--- config.mk ---
export PLATFORM = ihp-sg13g2
export DESIGN_NAME = ssd_scan_mux_flat
export DESIGN_NICKNAME = d
export VERILOG_FILES = /design/src/rtl/ssd_scan_mux_if.sv /design/src/rtl/ssd_scan_mux.sv /design/src/flat_wrapper.sv
export SDC_FILE = /design/constraint.sdc
export NUM_CORES = 1
export LEC_CHECK = 0
export BUFFER_PORTS_ARGS = -buffer_cell sg13g2_buf_2
export CAP_MARGIN = 20
export CORE_UTILIZATION = 53
export DETAILED_ROUTE_END_ITERATION = 16
export HOLD_SLACK_MARGIN = 0.02
export PLACE_DENSITY = 0.87
export SLEW_MARGIN = 20
export SYNTH_ARGS = -nofsm -noshare
export SYNTH_HDL_FRONTEND = slang
export SYNTH_SLANG_ARGS = --single-unit
export TNS_END_PERCENT = 10
--- constraint.sdc ---
create_clock -name clk -period 1.69 [get_ports clk]
set_clock_uncertainty 0.1 [all_clocks]
set_input_delay 0.4225 -clock clk [delete_from_list [all_inputs] [get_ports clk]]
set_output_delay 0.4225 -clock clk [all_outputs]
set_load 0.02 [all_outputs]
--- src/rtl/ssd_scan_mux_if.sv ---
// Display-data bus for ssd_scan_mux: load-side inputs and registered scan outputs.
// master drives DataIn/DpIn/BlankIn/load; slave (the scanner) drives SSD/DP/AN/frame_done.
interface ssd_scan_mux_if #(
    parameter int NUM_DIGITS = 4
);
    logic [4*NUM_DIGITS-1:0] DataIn;
    logic [NUM_DIGITS-1:0]   DpIn;
    logic [NUM_DIGITS-1:0]   BlankIn;
    logic                    load;
    logic [6:0]              SSD;
    logic                    DP;
    logic [NUM_DIGITS-1:0]   AN;
    logic                    frame_done;

    modport master (
        output DataIn, DpIn, BlankIn, load,
        input  SSD, DP, AN, frame_done
    );

    modport slave (
        input  DataIn, DpIn, BlankIn, load,
        output SSD, DP, AN, frame_done
    );
endinterface

--- src/rtl/ssd_scan_mux.sv ---
// Time-multiplexed seven-segment scanner with pending/shadow double buffering (tear-free).
// Optional leading-zero blanking is compiled in when macro SSD_LZB_EN is defined.
module ssd_scan_mux #(
    parameter int NUM_DIGITS  = 4,
    parameter int REFRESH_DIV = 50000
) (
    input logic           clk,
    input logic           rst_n,
    ssd_scan_mux_if.slave bus
);
    localparam int DIV_W = $clog2(REFRESH_DIV);
    localparam int IDX_W = (NUM_DIGITS > 1) ? $clog2(NUM_DIGITS) : 1;

    logic [DIV_W-1:0]        div;
    logic [IDX_W-1:0]        idx;
    logic                    tick;
    logic                    last_idx;
    logic                    boundary;

    logic [4*NUM_DIGITS-1:0] pend_data;
    logic [NUM_DIGITS-1:0]   pend_dp;
    logic [NUM_DIGITS-1:0]   pend_blank;
    logic [4*NUM_DIGITS-1:0] shadow_data;
    logic [NUM_DIGITS-1:0]   shadow_dp;
    logic [NUM_DIGITS-1:0]   shadow_blank;

    logic [NUM_DIGITS-1:0]   blank_mask;
    logic [3:0]              nibble;
    logic [6:0]              hex_seg;
    logic [6:0]              ssd_next;
    logic                    dp_next;
    logic [NUM_DIGITS-1:0]   an_next;

    always_comb begin
        tick     = (div == DIV_W'(REFRESH_DIV - 1));
        last_idx = (idx == IDX_W'(NUM_DIGITS - 1));
        boundary = tick && last_idx;
    end

    // Scan counters and the two display buffers; a load on the boundary bypasses pending.
    always_ff @(posedge clk) begin
        if (!rst_n) begin
            div          <= '0;
            idx          <= '0;
            pend_data    <= '0;
            pend_dp      <= '0;
            pend_blank   <= '0;
            shadow_data  <= '0;
            shadow_dp    <= '0;
            shadow_blank <= '0;
        end else begin
            div <= tick ? '0 : div + DIV_W'(1);
            if (tick)
                idx <= last_idx ? '0 : idx + IDX_W'(1);
            if (bus.load) begin
                pend_data  <= bus.DataIn;
                pend_dp    <= bus.DpIn;
                pend_blank <= bus.BlankIn;
            end
            if (boundary) begin
                shadow_data  <= bus.load ? bus.DataIn  : pend_data;
                shadow_dp    <= bus.load ? bus.DpIn    : pend_dp;
                shadow_blank <= bus.load ? bus.BlankIn : pend_blank;
            end
        end
    end

`ifdef SSD_LZB_EN
    logic [NUM_DIGITS-1:0] lzb_mask;
    logic                  zero_run;

    // Walk down from the top digit; a digit is blanked while everything above it is zero too.
    always_comb begin
        lzb_mask = '0;
        zero_run = 1'b1;
        for (int unsigned k = NUM_DIGITS - 1; k > 0; k--) begin
            zero_run    = zero_run && (shadow_data[4*k +: 4] == 4'h0);
            lzb_mask[k] = zero_run;
        end
        blank_mask = shadow_blank | lzb_mask;
    end
`else
    always_comb begin
        blank_mask = shadow_blank;
    end
`endif

    always_comb begin
        nibble = shadow_data[{idx, 2'b00} +: 4];
        unique case (nibble)
            4'h0: hex_seg = 7'b1000000;
            4'h1: hex_seg = 7'b1111001;
            4'h2: hex_seg = 7'b0100100;
            4'h3: hex_seg = 7'b0110000;
            4'h4: hex_seg = 7'b0011001;
            4'h5: hex_seg = 7'b0010010;
            4'h6: hex_seg = 7'b0000010;
            4'h7: hex_seg = 7'b1111000;
            4'h8: hex_seg = 7'b0000000;
            4'h9: hex_seg = 7'b0010000;
            4'hA: hex_seg = 7'b0001000;
            4'hB: hex_seg = 7'b0000011;
            4'hC: hex_seg = 7'b0100111;
            4'hD: hex_seg = 7'b0100001;
            4'hE: hex_seg = 7'b0000110;
            default: hex_seg = 7'b0001110;
        endcase
        an_next  = ~(NUM_DIGITS'(1) << idx);
        ssd_next = blank_mask[idx] ? 7'b1111111 : hex_seg;
        dp_next  = blank_mask[idx] ? 1'b1 : ~shadow_dp[idx];
    end

    always_ff @(posedge clk) begin
        if (!rst_n) begin
            bus.AN         <= '1;
            bus.SSD        <= '1;
            bus.DP         <= 1'b1;
            bus.frame_done <= 1'b0;
        end else begin
            bus.AN         <= an_next;
            bus.SSD        <= ssd_next;
            bus.DP         <= dp_next;
            bus.frame_done <= boundary;
        end
    end
endmodule

--- src/flat_wrapper.sv ---
// flat-port wrapper written by rule: the top's interface ports become plain ports
module ssd_scan_mux_flat 
#(
    parameter int NUM_DIGITS  = 4,
    parameter int REFRESH_DIV = 50000
)
  (clk, rst_n, bus_DataIn, bus_DpIn, bus_BlankIn, bus_load, bus_SSD, bus_DP, bus_AN, bus_frame_done);
  ssd_scan_mux_if #(.NUM_DIGITS(NUM_DIGITS)) bus_i ();
  input logic clk;
  input logic rst_n;
  input wire logic [$bits(bus_i.DataIn)-1:0] bus_DataIn;
  input wire logic [$bits(bus_i.DpIn)-1:0] bus_DpIn;
  input wire logic [$bits(bus_i.BlankIn)-1:0] bus_BlankIn;
  input wire logic [$bits(bus_i.load)-1:0] bus_load;
  output wire logic [$bits(bus_i.SSD)-1:0] bus_SSD;
  output wire logic [$bits(bus_i.DP)-1:0] bus_DP;
  output wire logic [$bits(bus_i.AN)-1:0] bus_AN;
  output wire logic [$bits(bus_i.frame_done)-1:0] bus_frame_done;
  assign bus_i.DataIn = bus_DataIn;
  assign bus_i.DpIn = bus_DpIn;
  assign bus_i.BlankIn = bus_BlankIn;
  assign bus_i.load = bus_load;
  assign bus_SSD = bus_i.SSD;
  assign bus_DP = bus_i.DP;
  assign bus_AN = bus_i.AN;
  assign bus_frame_done = bus_i.frame_done;
  ssd_scan_mux #(.NUM_DIGITS(NUM_DIGITS), .REFRESH_DIV(REFRESH_DIV)) u_core (.clk(clk), .rst_n(rst_n), .bus(bus_i));
endmodule
==> results of run 1 <==
power by group:
part	internal (uW)	switching (uW)
sequential	2560	10.4
clock	715	456
combinational	66.4	82.3
total	3340	548
layer usage:
| layer | vias to the layer above | wire length [um] | GRT usage [%] |
|---|---|---|---|
| Metal1 | 1385 | - | - |
| Metal2 | 1031 | 5880 | 19.1 |
| Metal3 | 58 | 3920 | 9.67 |
| Metal4 | 0 | 268 | 0.238 |
| Metal5 | - | 0 | 0 |
cell type report:
| class | instances | share of cell area [%] |
|---|---|---|
| Sequential cell | 79 | 49.1 |
| Clock buffer | 17 | 4.97 |
| Inverter | 25 | 1.73 |
| Multi-Input combinational cell | 212 | 30.0 |
| Clock inverter | 1 | 0.0691 |
| Tie cell | 79 | 7.28 |
| Timing Repair Buffer | 63 | 6.79 |
stage by stage:
stage / utilization (%) / cells / power [uW] / setup WS, ps
after floorplan: - / 413 / 2690 / 395
after detailed placement: 61.5 / 458 / 2740 / 212
after global routing: 64.8 / 476 / 4010 / 36.6
final: 64.8 / 476 / 3890 / 195
after global placement: 61.5 / 458 / 2730 / 295
after CTS: 64.8 / 476 / 3910 / 177
kinds of logic after synthesis:
| family | after synthesis | synth area share (%) |
|---|---|---|
| buffers and inverters | 43 | 4.73 |
| DFF | 79 | 59.1 |
| and+or+nand+nor | 128 | 16.7 |
| other | 1 | 0.111 |
| muxes | 30 | 10.1 |
| AOI/OAI and AO/OA | 36 | 5.28 |
| xor gates and xnor gates | 18 | 3.99 |
worst paths after layout:
check                                        to  slack, ps                  startpoint
max          u_core.shadow_data[8]$_SDFFE_PN0P_        190    u_core.div[0]$_SDFF_PP0_
max reg2reg  u_core.shadow_data[8]$_SDFFE_PN0P_        190    u_core.div[0]$_SDFF_PP0_
min reg2reg         u_core.bus.AN[1]$_SDFF_PN1_        180  u_core.idx[0]$_SDFFE_PN0P_
min                 u_core.bus.AN[1]$_SDFF_PN1_        180  u_core.idx[0]$_SDFFE_PN0P_
sequential cells by signal, indices dropped and copies added, names as in the netlist:
name                   flops
u_core.blank_mask          4
u_core.pend_dp             4
u_core.pend_data          16
u_core.shadow_dp           4
u_core.bus.DP              1
u_core.pend_blank          4
u_core.bus.AN              4
u_core.div                16
u_core.bus.frame_done      1
u_core.shadow_data        16
u_core.idx                 2
u_core.bus.SSD             7
worst register-to-register path, delay by kind of cell (launching register included):
family                 cells  stage delay (ps)
flip-flops                 1              230
AO/OA/AOI/OAI              1               70
buffers and inverters      2              340
AND/OR/NAND/NOR            4              630
layout by cell type, fill, tap and decap left out:
| master | instances |
|---|---|
| a21oi_1 | 19 |
| a22oi_1 | 11 |
| and2_1 | 19 |
| buf_1 | 20 |
| buf_2 | 43 |
| buf_4 | 1 |
| buf_8 | 16 |
| dfrbpq_1 | 79 |
| inv_1 | 26 |
| mux2_1 | 24 |
| mux4_1 | 6 |
| nand2_1 | 36 |
| nand2_2 | 1 |
| nand2b_1 | 21 |
| nand3_1 | 8 |
| nand3b_1 | 1 |
| nand4_1 | 6 |
| nor2_1 | 25 |
| nor2_2 | 1 |
| nor2b_1 | 2 |
| nor3_1 | 4 |
| nor4_2 | 2 |
| o21ai_1 | 6 |
| or2_1 | 2 |
| tiehi | 79 |
| xnor2_1 | 6 |
| xor2_1 | 12 |
==> flow_summary_export.csv, run 1 <==
group,metric,value,unit
cts,post-cts-setup-buffers,0,
die,taps,0,
finish,postLayoutCellArea,0.00788,mm2
cts,root_buffer,"buf_4",
setup_path,crit_family,"simple AND/OR/NAND/NOR gates",
cts,cts.sinks,79,
synthesis,synth.yosys.seq_area_share,59.1,%
setup_path,cp_num_buf_inv,2,
placed_design,hpwl,7870,um
status,status,"complete, but fails checks",
cts,clk_latency,340,ps
routing,totalWireLength,10100,um
timing,period_minus_slack,1500,ps
timing,holdWs,178,ps
cts,cts_resized,0,
finish,drive_gt1_share,13.4,%
hold_path,hold_path_depth,1,
routing,vias,2474,
hold_path,min-delay-path-class,"register to register",
synthesis,synth_commonest_cells,"79 x dfrbpq_1, 36 x nand2_1, 25 x inv_1, 25 x nor2_1, 24 x mux2_1",
pwr,leakage,0.309,uW
finish,n_fill_cell,603,
routing,drcViolationCount,0,
synthesis,synth_flop_cell,"dfrbpq_1",
die,die_width,146,um
synthesis,netlist_instances,335,
routing,drt-pass1-iter-count,4,
setup_path,crit_fanout,8,
cts,ctsHtreeMaxLevel,4,
synthesis,synth.most_common_cell,"dfrbpq_1",
setup_path,cp-end-kind,"register",
routing,drt-initial-drc-count,118,
pwr,vdd_drop_max,6.35,mV
finish,multiInputGateArea,0.00237,mm2
setup_path,critical-path-slowest-cell,"dfrbpq_1",
synthesis,ys_ff_latch,79,
global_routing,overflow,0,
routing,viasPerCell,5.20,
placed_design,dpl_cell_area,0.00748,mm2
finish,nets,504,
die,die_height,146,um
die,coreArea,0.0122,mm2
die,io-pin-count,40,
setup_path,slowest_delay,230,ps
synthesis,ys_types,27,
die,rows,29,
timing,setup-tns-final,0,ps
die,start_util,53.9,%
timing,setup_viol,0,
synthesis,ys_top_cells_by_area,"dfrbpq_1 59%, mux2_1 6.6%, nand2_1 4.0%",
global_routing,grt_pass1_wl,16600,um
status,violations,"fanout limit",
synthesis,synthesis.area,0.00655,mm2
timing,fin_crit_sh,88.5,%
global_routing,grt_pass1_vias,2689,
setup_path,worstSetupPathType,"register to register",
cts,cts_buffer_depth,2,
pwr,power_density,493,mW/mm2
cts,hold_buffers,0,
timing,drv_fanout,1,
setup_path,cp.depth,7,
finish,regArea,0.00387,mm2
die,die-area,0.0214,mm2
placed_design,portBuffers,39,
synthesis,yosys.area.top_type,"dfrbpq_1",
timing,rsz0062_at_grt,"no",
setup_path,cp.arrival,1610,ps
synthesis,synth_top_area_share,59.1,%
timing,tightest_slew,325,ps
setup_path,cp_cell_sequence,"nand3_1 -> nor2_1 -> nand4_1 -> buf_1 -> buf_1 -> nand2b_1 -> a21oi_1",
synthesis,synth.avg_cell_area,19.6,um2
cts,cts_buffers,17,
global_routing,grt_usage,6.95,%
synthesis,yosysWarnings,1,
timing,hold_violations,0,
setup_path,start_kind,"register",
global_routing,grt_max_degree,17,
routing,wl_per_cell,21.1,um
finish,antenna_cells,0,
setup_path,required,1800,ps
setup_path,cpMostUsedCell,"buf_1",
global_routing,antenna_found_initial,0,
timing,finalMaxSlewViolations,0,
cts,cts_tree,"done",
routing,ant_nets,0,
timing,relSlewSlack,87.0,%
cts,clk_pin_slew,30,ps
job,maxCapViolCount,0,
setup_path,reg2regPathDepth,7,
timing,fmax,669,MHz
finish,areaGrowthSynthToFinish,20.2,%
placed_design,gp_congestion,0.483,
(Power assumes the default switching activity.)
==> run 2: changes to the inputs <==
CTS_CLUSTER_SIZE = 8   (was not set)
PLACE_DENSITY = 0.76   (was 0.87)
==> run 2 against run 1 <==
The flow still finishes with violations (fanout limit). Sequential share of layout area about the same. Critical path depth unchanged. Register-to-register slack better by 40 ps. Sequential cell count unchanged. Worst hold slack better by 22 ps. Global-route usage down 0.34 points. Non-clock buffer count up 1. Die area unchanged. Utilization about the same. First-iteration DRC count up 36%. Critical path type unchanged. Critical endpoint is now u_core.shadow_data[1]$_SDFFE_PN0P_. Largest power group unchanged. Highest routed layer unchanged.
==> flow_summary_export.csv, run 2 (same netlist as run 1, synthesis figures left out) <==
group,metric,value,unit
routing,drcViolationCount,0,
timing,fin_crit_sh,86.4,%
placed_design,portBuffers,39,
global_routing,grt_pass1_wl,15800,um
routing,ant_nets,0,
setup_path,start_kind,"register",
finish,drive_gt1_share,12.8,%
timing,hold_violations,0,
pwr,power_density,493,mW/mm2
pwr,leakage,0.308,uW
routing,route.metal4.wl,66,um
setup_path,reg2regPathDepth,7,
routing,viasPerCell,5.13,
finish,antenna_cells,0,
finish,areaGrowthSynthToFinish,20.2,%
cts,post-cts-setup-buffers,0,
cts,cts_buffer_depth,2,
timing,drv_fanout,1,
cts,cts_buffers,17,
die,rows,29,
timing,relSlewSlack,86.5,%
die,io-pin-count,40,
die,die_width,146,um
global_routing,grt_pass1_vias,2654,
cts,clk_pin_slew,30,ps
timing,finalMaxSlewViolations,0,
global_routing,grt_usage,6.61,%
setup_path,worstSetupPathType,"register to register",
setup_path,required,1790,ps
hold_path,min-delay-path-class,"register to register",
global_routing,grt_max_degree,17,
status,violations,"fanout limit",
timing,period_minus_slack,1460,ps
cts,ctsHtreeMaxLevel,4,
cts,hold_buffers,0,
cts,cts_tree,"done",
die,start_util,53.9,%
setup_path,crit_fanout,8,
routing,vias,2448,
die,die_height,146,um
finish,reg_top3,"u_core.div (16), u_core.pend_data (16), u_core.shadow_data (16)",
routing,drt-pass1-iter-count,4,
setup_path,cp.arrival,1560,ps
timing,rsz0062_at_grt,"no",
finish,postLayoutCellArea,0.00788,mm2
cts,cts.sinks,79,
routing,totalWireLength,9540,um
die,die-area,0.0214,mm2
status,status,"complete, but fails checks",
setup_path,cp-end-kind,"register",
global_routing,overflow,0,
timing,fmax,685,MHz
hold_path,hold_path_depth,2,
setup_path,cp_cell_sequence,"nand3_1 -> nor2_1 -> nand4_1 -> buf_1 -> buf_1 -> buf_1 -> a22oi_1",
routing,drt-initial-drc-count,161,
die,coreArea,0.0122,mm2
global_routing,antenna_found_initial,0,
placed_design,hpwl,7490,um
cts,cts_resized,0,
pwr,vdd_drop_max,4.85,mV
setup_path,cpMostUsedCell,"buf_1",
routing,wl_per_cell,20.0,um
setup_path,critical-path-slowest-cell,"dfrbpq_1",
cts,root_buffer,"buf_4",
cts,clk_latency,330,ps
routing,metal3_length,4000,um
timing,setup_viol,0,
placed_design,gp_congestion,0.478,
routing,wl_metal2,5470,um
setup_path,slowest_delay,220,ps
die,taps,0,
finish,nets,505,
finish,final_cell_mix,"79 x dfrbpq_1, 79 x tiehi, 40 x buf_2",
timing,setup-tns-final,0,ps
timing,tightest_slew,339,ps
placed_design,dpl_cell_area,0.00748,mm2
job,maxCapViolCount,0,
==> run 2: changes by cell type in the layout (fill, tap and decap cells not counted) <==
cell | before | now
buf_2 | 43 | 40
buf_1 | 20 | 24
==> run 2: report_power, final <==
part           switching (uW)  internal (uW)
Sequential               10.1           2560
Combinational            81.7           66.0
Clock                     458            714
==> run 2: final timing paths <==
check	to	from	slack, ps
setup / recovery	u_core.shadow_data[1]$_SDFFE_PN0P_	u_core.div[0]$_SDFF_PP0_	230
hold / removal	u_core.blank_mask[0]$_SDFFE_PN0P_	u_core.blank_mask[0]$_SDFFE_PN0P_	200
setup reg to reg	u_core.shadow_data[1]$_SDFFE_PN0P_	u_core.div[0]$_SDFF_PP0_	230
hold reg to reg	u_core.blank_mask[0]$_SDFFE_PN0P_	u_core.blank_mask[0]$_SDFFE_PN0P_	200
==> run 2: critical path, delay by kind of cell (launching register included) <==
| kind | cells | cell delay (ps) |
|---|---|---|
| buffers and inverters | 3 | 420 |
| AO/OA/AOI/OAI | 1 | 100 |
| flip-flops | 1 | 220 |
| AND/OR/NAND/NOR | 3 | 490 |
==> run 2: routing by layer <==
metal | global-route usage, % | part of all wire [%] | up-vias
Metal2 | 17.0 | 57 | 1051
Metal5 | 0 | 0 | -
Metal3 | 10.2 | 42 | 19
Metal1 | - | - | 1378
Metal4 | 0 | 0.69 | 0
==> run 2: per-stage QoR <==
step	setup WS [ps]	cells	hold slack [ps]	util (%)	power [uW]
detailed placement	253	459	193	61.6	2740
global placement	276	459	185	61.6	2730
finish	230	477	200	64.8	3890
floorplan	395	413	173	-	2690
CTS	232	477	203	64.8	3920
global route	17.9	477	218	64.8	4020
==> run 2: cell type report <==
type	count	area, um2
clock buffer	17	392
sequential	79	3870
clock inverter	1	5.44
multi-input combinational	212	2370
inverter	25	136
fill	603	4270
timing repair buffer	64	537
tie	79	573
==> run 3: changes to the inputs <==
GPL_TIMING_DRIVEN = 0   (was not set)
==> run 3 against run 2 <==
The flow still finishes with violations (fanout limit). Utilization increased by 1.2 points. Die area did not move. Cell area rose by 1.9%. Sequential share of layout area decreased by 0.92 points.
==> flow_summary_export.csv, run 3 (same netlist as run 1, synthesis figures left out) <==
group,metric,value,unit
status,status,"complete, but fails checks",
status,violations,"fanout limit",
routing,vias,2584,
hold_path,holdPathEnd,"u_core.shadow_dp[3]$_SDFFE_PN0P_",
setup_path,critical-path-slowest-cell,"dfrbpq_1",
routing,drcViolationCount,0,
finish,areaGrowthSynthToFinish,22.5,%
cts,cts_buffer_depth,2,
cts,cts_tree,"done",
hold_path,min-delay-start,"u_core.shadow_dp[3]$_SDFFE_PN0P_",
finish,reg_top3,"u_core.div (16), u_core.pend_data (16), u_core.shadow_data (16)",
global_routing,grt_pass1_vias,2777,
die,die_height,146,um
setup_path,cpMostUsedCell,"buf_2",
pwr,leakage,0.300,uW
routing,route.metal4.wl,216,um
setup_path,worstSetupPathType,"register to register",
setup_path,crit_family,"buffers and inverters",
setup_path,required,1790,ps
timing,setup-tns-final,0,ps
finish,postLayoutCellArea,0.00803,mm2
placed_design,portBuffers,38,
global_routing,grt_pass1_wl,17000,um
timing,relSlewSlack,88.3,%
cts,clk_pin_slew,30,ps
die,rows,29,
timing,fin_crit_sh,92.3,%
setup_path,timing.rr.start,"u_core.div[13]$_SDFF_PP0_",
global_routing,antenna_found_initial,0,
cts,cts_buffers,17,
setup_path,slowest_delay,200,ps
setup_path,reg2regPathDepth,9,
routing,totalWireLength,10400,um
die,coreArea,0.0122,mm2
placed_design,dpl_cell_area,0.00759,mm2
die,start_util,53.9,%
routing,drt-initial-drc-count,207,
cts,clk_latency,340,ps
die,die-area,0.0214,mm2
cts,root_buffer,"buf_4",
setup_path,cp-end-kind,"register",
placed_design,hpwl,8120,um
cts,ctsHtreeMaxLevel,4,
setup_path,cp-startpoint,"u_core.div[13]$_SDFF_PP0_",
routing,top_layer,"Metal5",
pwr,finalPower,3900,uW
timing,rsz0062_at_grt,"no",
die,taps,0,
routing,viasPerCell,5.27,
routing,wl_per_cell,21.1,um
timing,tightest_slew,292,ps
placed_design,gp_congestion,0.482,
setup_path,crit_fanout,8,
hold_path,hold_path_depth,2,
global_routing,grt_usage,7.17,%
job,maxCapViolCount,0,
finish,final_cell_mix,"79 x dfrbpq_1, 79 x tiehi, 48 x buf_2",
timing,fmax,641,MHz
timing,finalMaxSlewViolations,0,
setup_path,cp_num_buf_inv,5,
timing,period_minus_slack,1560,ps
timing,setup_viol,0,
finish,drive_gt1_share,15.3,%
die,die_width,146,um
setup_path,cp_cell_sequence,"or2_1 -> nor4_2 -> nand4_1 -> buf_2 -> buf_4 -> buf_2 -> buf_8 -> buf_2 -> a22oi_1",
finish,antenna_cells,0,
pwr,power_density,486,mW/mm2
cts,hold_buffers,0,
hold_path,min-delay-path-class,"register to register",
setup_path,r2r-end,"u_core.blank_mask[1]$_SDFFE_PN0P_",
setup_path,cp.arrival,1660,ps
finish,n_fill_cell,599,
die,io-pin-count,40,
routing,drt-pass1-iter-count,6,
pwr,vdd_drop_max,4.71,mV
finish,nets,518,
cts,cts.sinks,79,
setup_path,start_kind,"register",
routing,wl_metal2,5900,um
timing,hold_violations,0,
global_routing,overflow,0,
timing,drv_fanout,1,
routing,metal3_length,4230,um
setup_path,r2r_setup_slack,130,ps
routing,ant_nets,0,
global_routing,grt_max_degree,17,
run 3: power breakdown:
group          total, uW  internal [uW]  switching [uW]
Sequential          2570           2560            10.2
Combinational        153           68.0            84.7
Clock               1180            715             467
run 3: layout make-up:
type	count	area, um2	share of cell area (%)
plain buffers	18	174	2.17
tie cells	79	573	7.14
clock buffers	17	392	4.88
multi-input cells	212	2380	29.6
clock inverters	1	5.44	0.0678
flip-flops and latches	79	3870	48.2
inverters	25	136	1.69
repair buffers	59	503	6.26
run 3: how the worst max path moves through the flow:
stage,cells past startpoint,end
6_report,9,u_core.blank_mask[1]$_SDFFE_PN0P_
5_1_grt,9,u_core.blank_mask[1]$_SDFFE_PN0P_
4_1_cts,9,u_core.blank_mask[1]$_SDFFE_PN0P_
3_5_place_dp,9,u_core.blank_mask[1]$_SDFFE_PN0P_
3_3_place_gp,5,u_core.shadow_data[13]$_SDFFE_PN0P_
2_1_floorplan,5,u_core.blank_mask[3]$_SDFFE_PN0P_
run 3: worst min-delay path, cell delays in order, from the launching register on:
cell and delay [ps]:
dfrbpq_1 180, nand2_1 40, a21oi_1 50
run 3: layer usage:
| layer | track usage, % | vias to the layer above |
|---|---|---|
| Metal1 | - | 1411 |
| Metal2 | 19.6 | 1115 |
| Metal3 | 10.2 | 56 |
| Metal4 | 0.0216 | 2 |
| Metal5 | 0 | - |
run 3: timing repair:
action                     CTS  global route
setup buffers                0             4
pin swaps                    0             2
setup endpoints to repair    3            14
resized for setup            1             5
cloned                       0             0
run 3: per-stage QoR:
step | hold WS (ps) | instances | setup slack (ps) | utilization, %
3_3_place_gp | 182 | 451 | 215 | 61.4
6_report | 200 | 490 | 129 | 66.1
5_1_grt | 208 | 490 | 1.61 | 66.1
3_5_place_dp | 189 | 468 | -2.02 | 62.4
2_1_floorplan | 173 | 413 | 395 | -
4_1_cts | 199 | 486 | 4.26 | 65.7
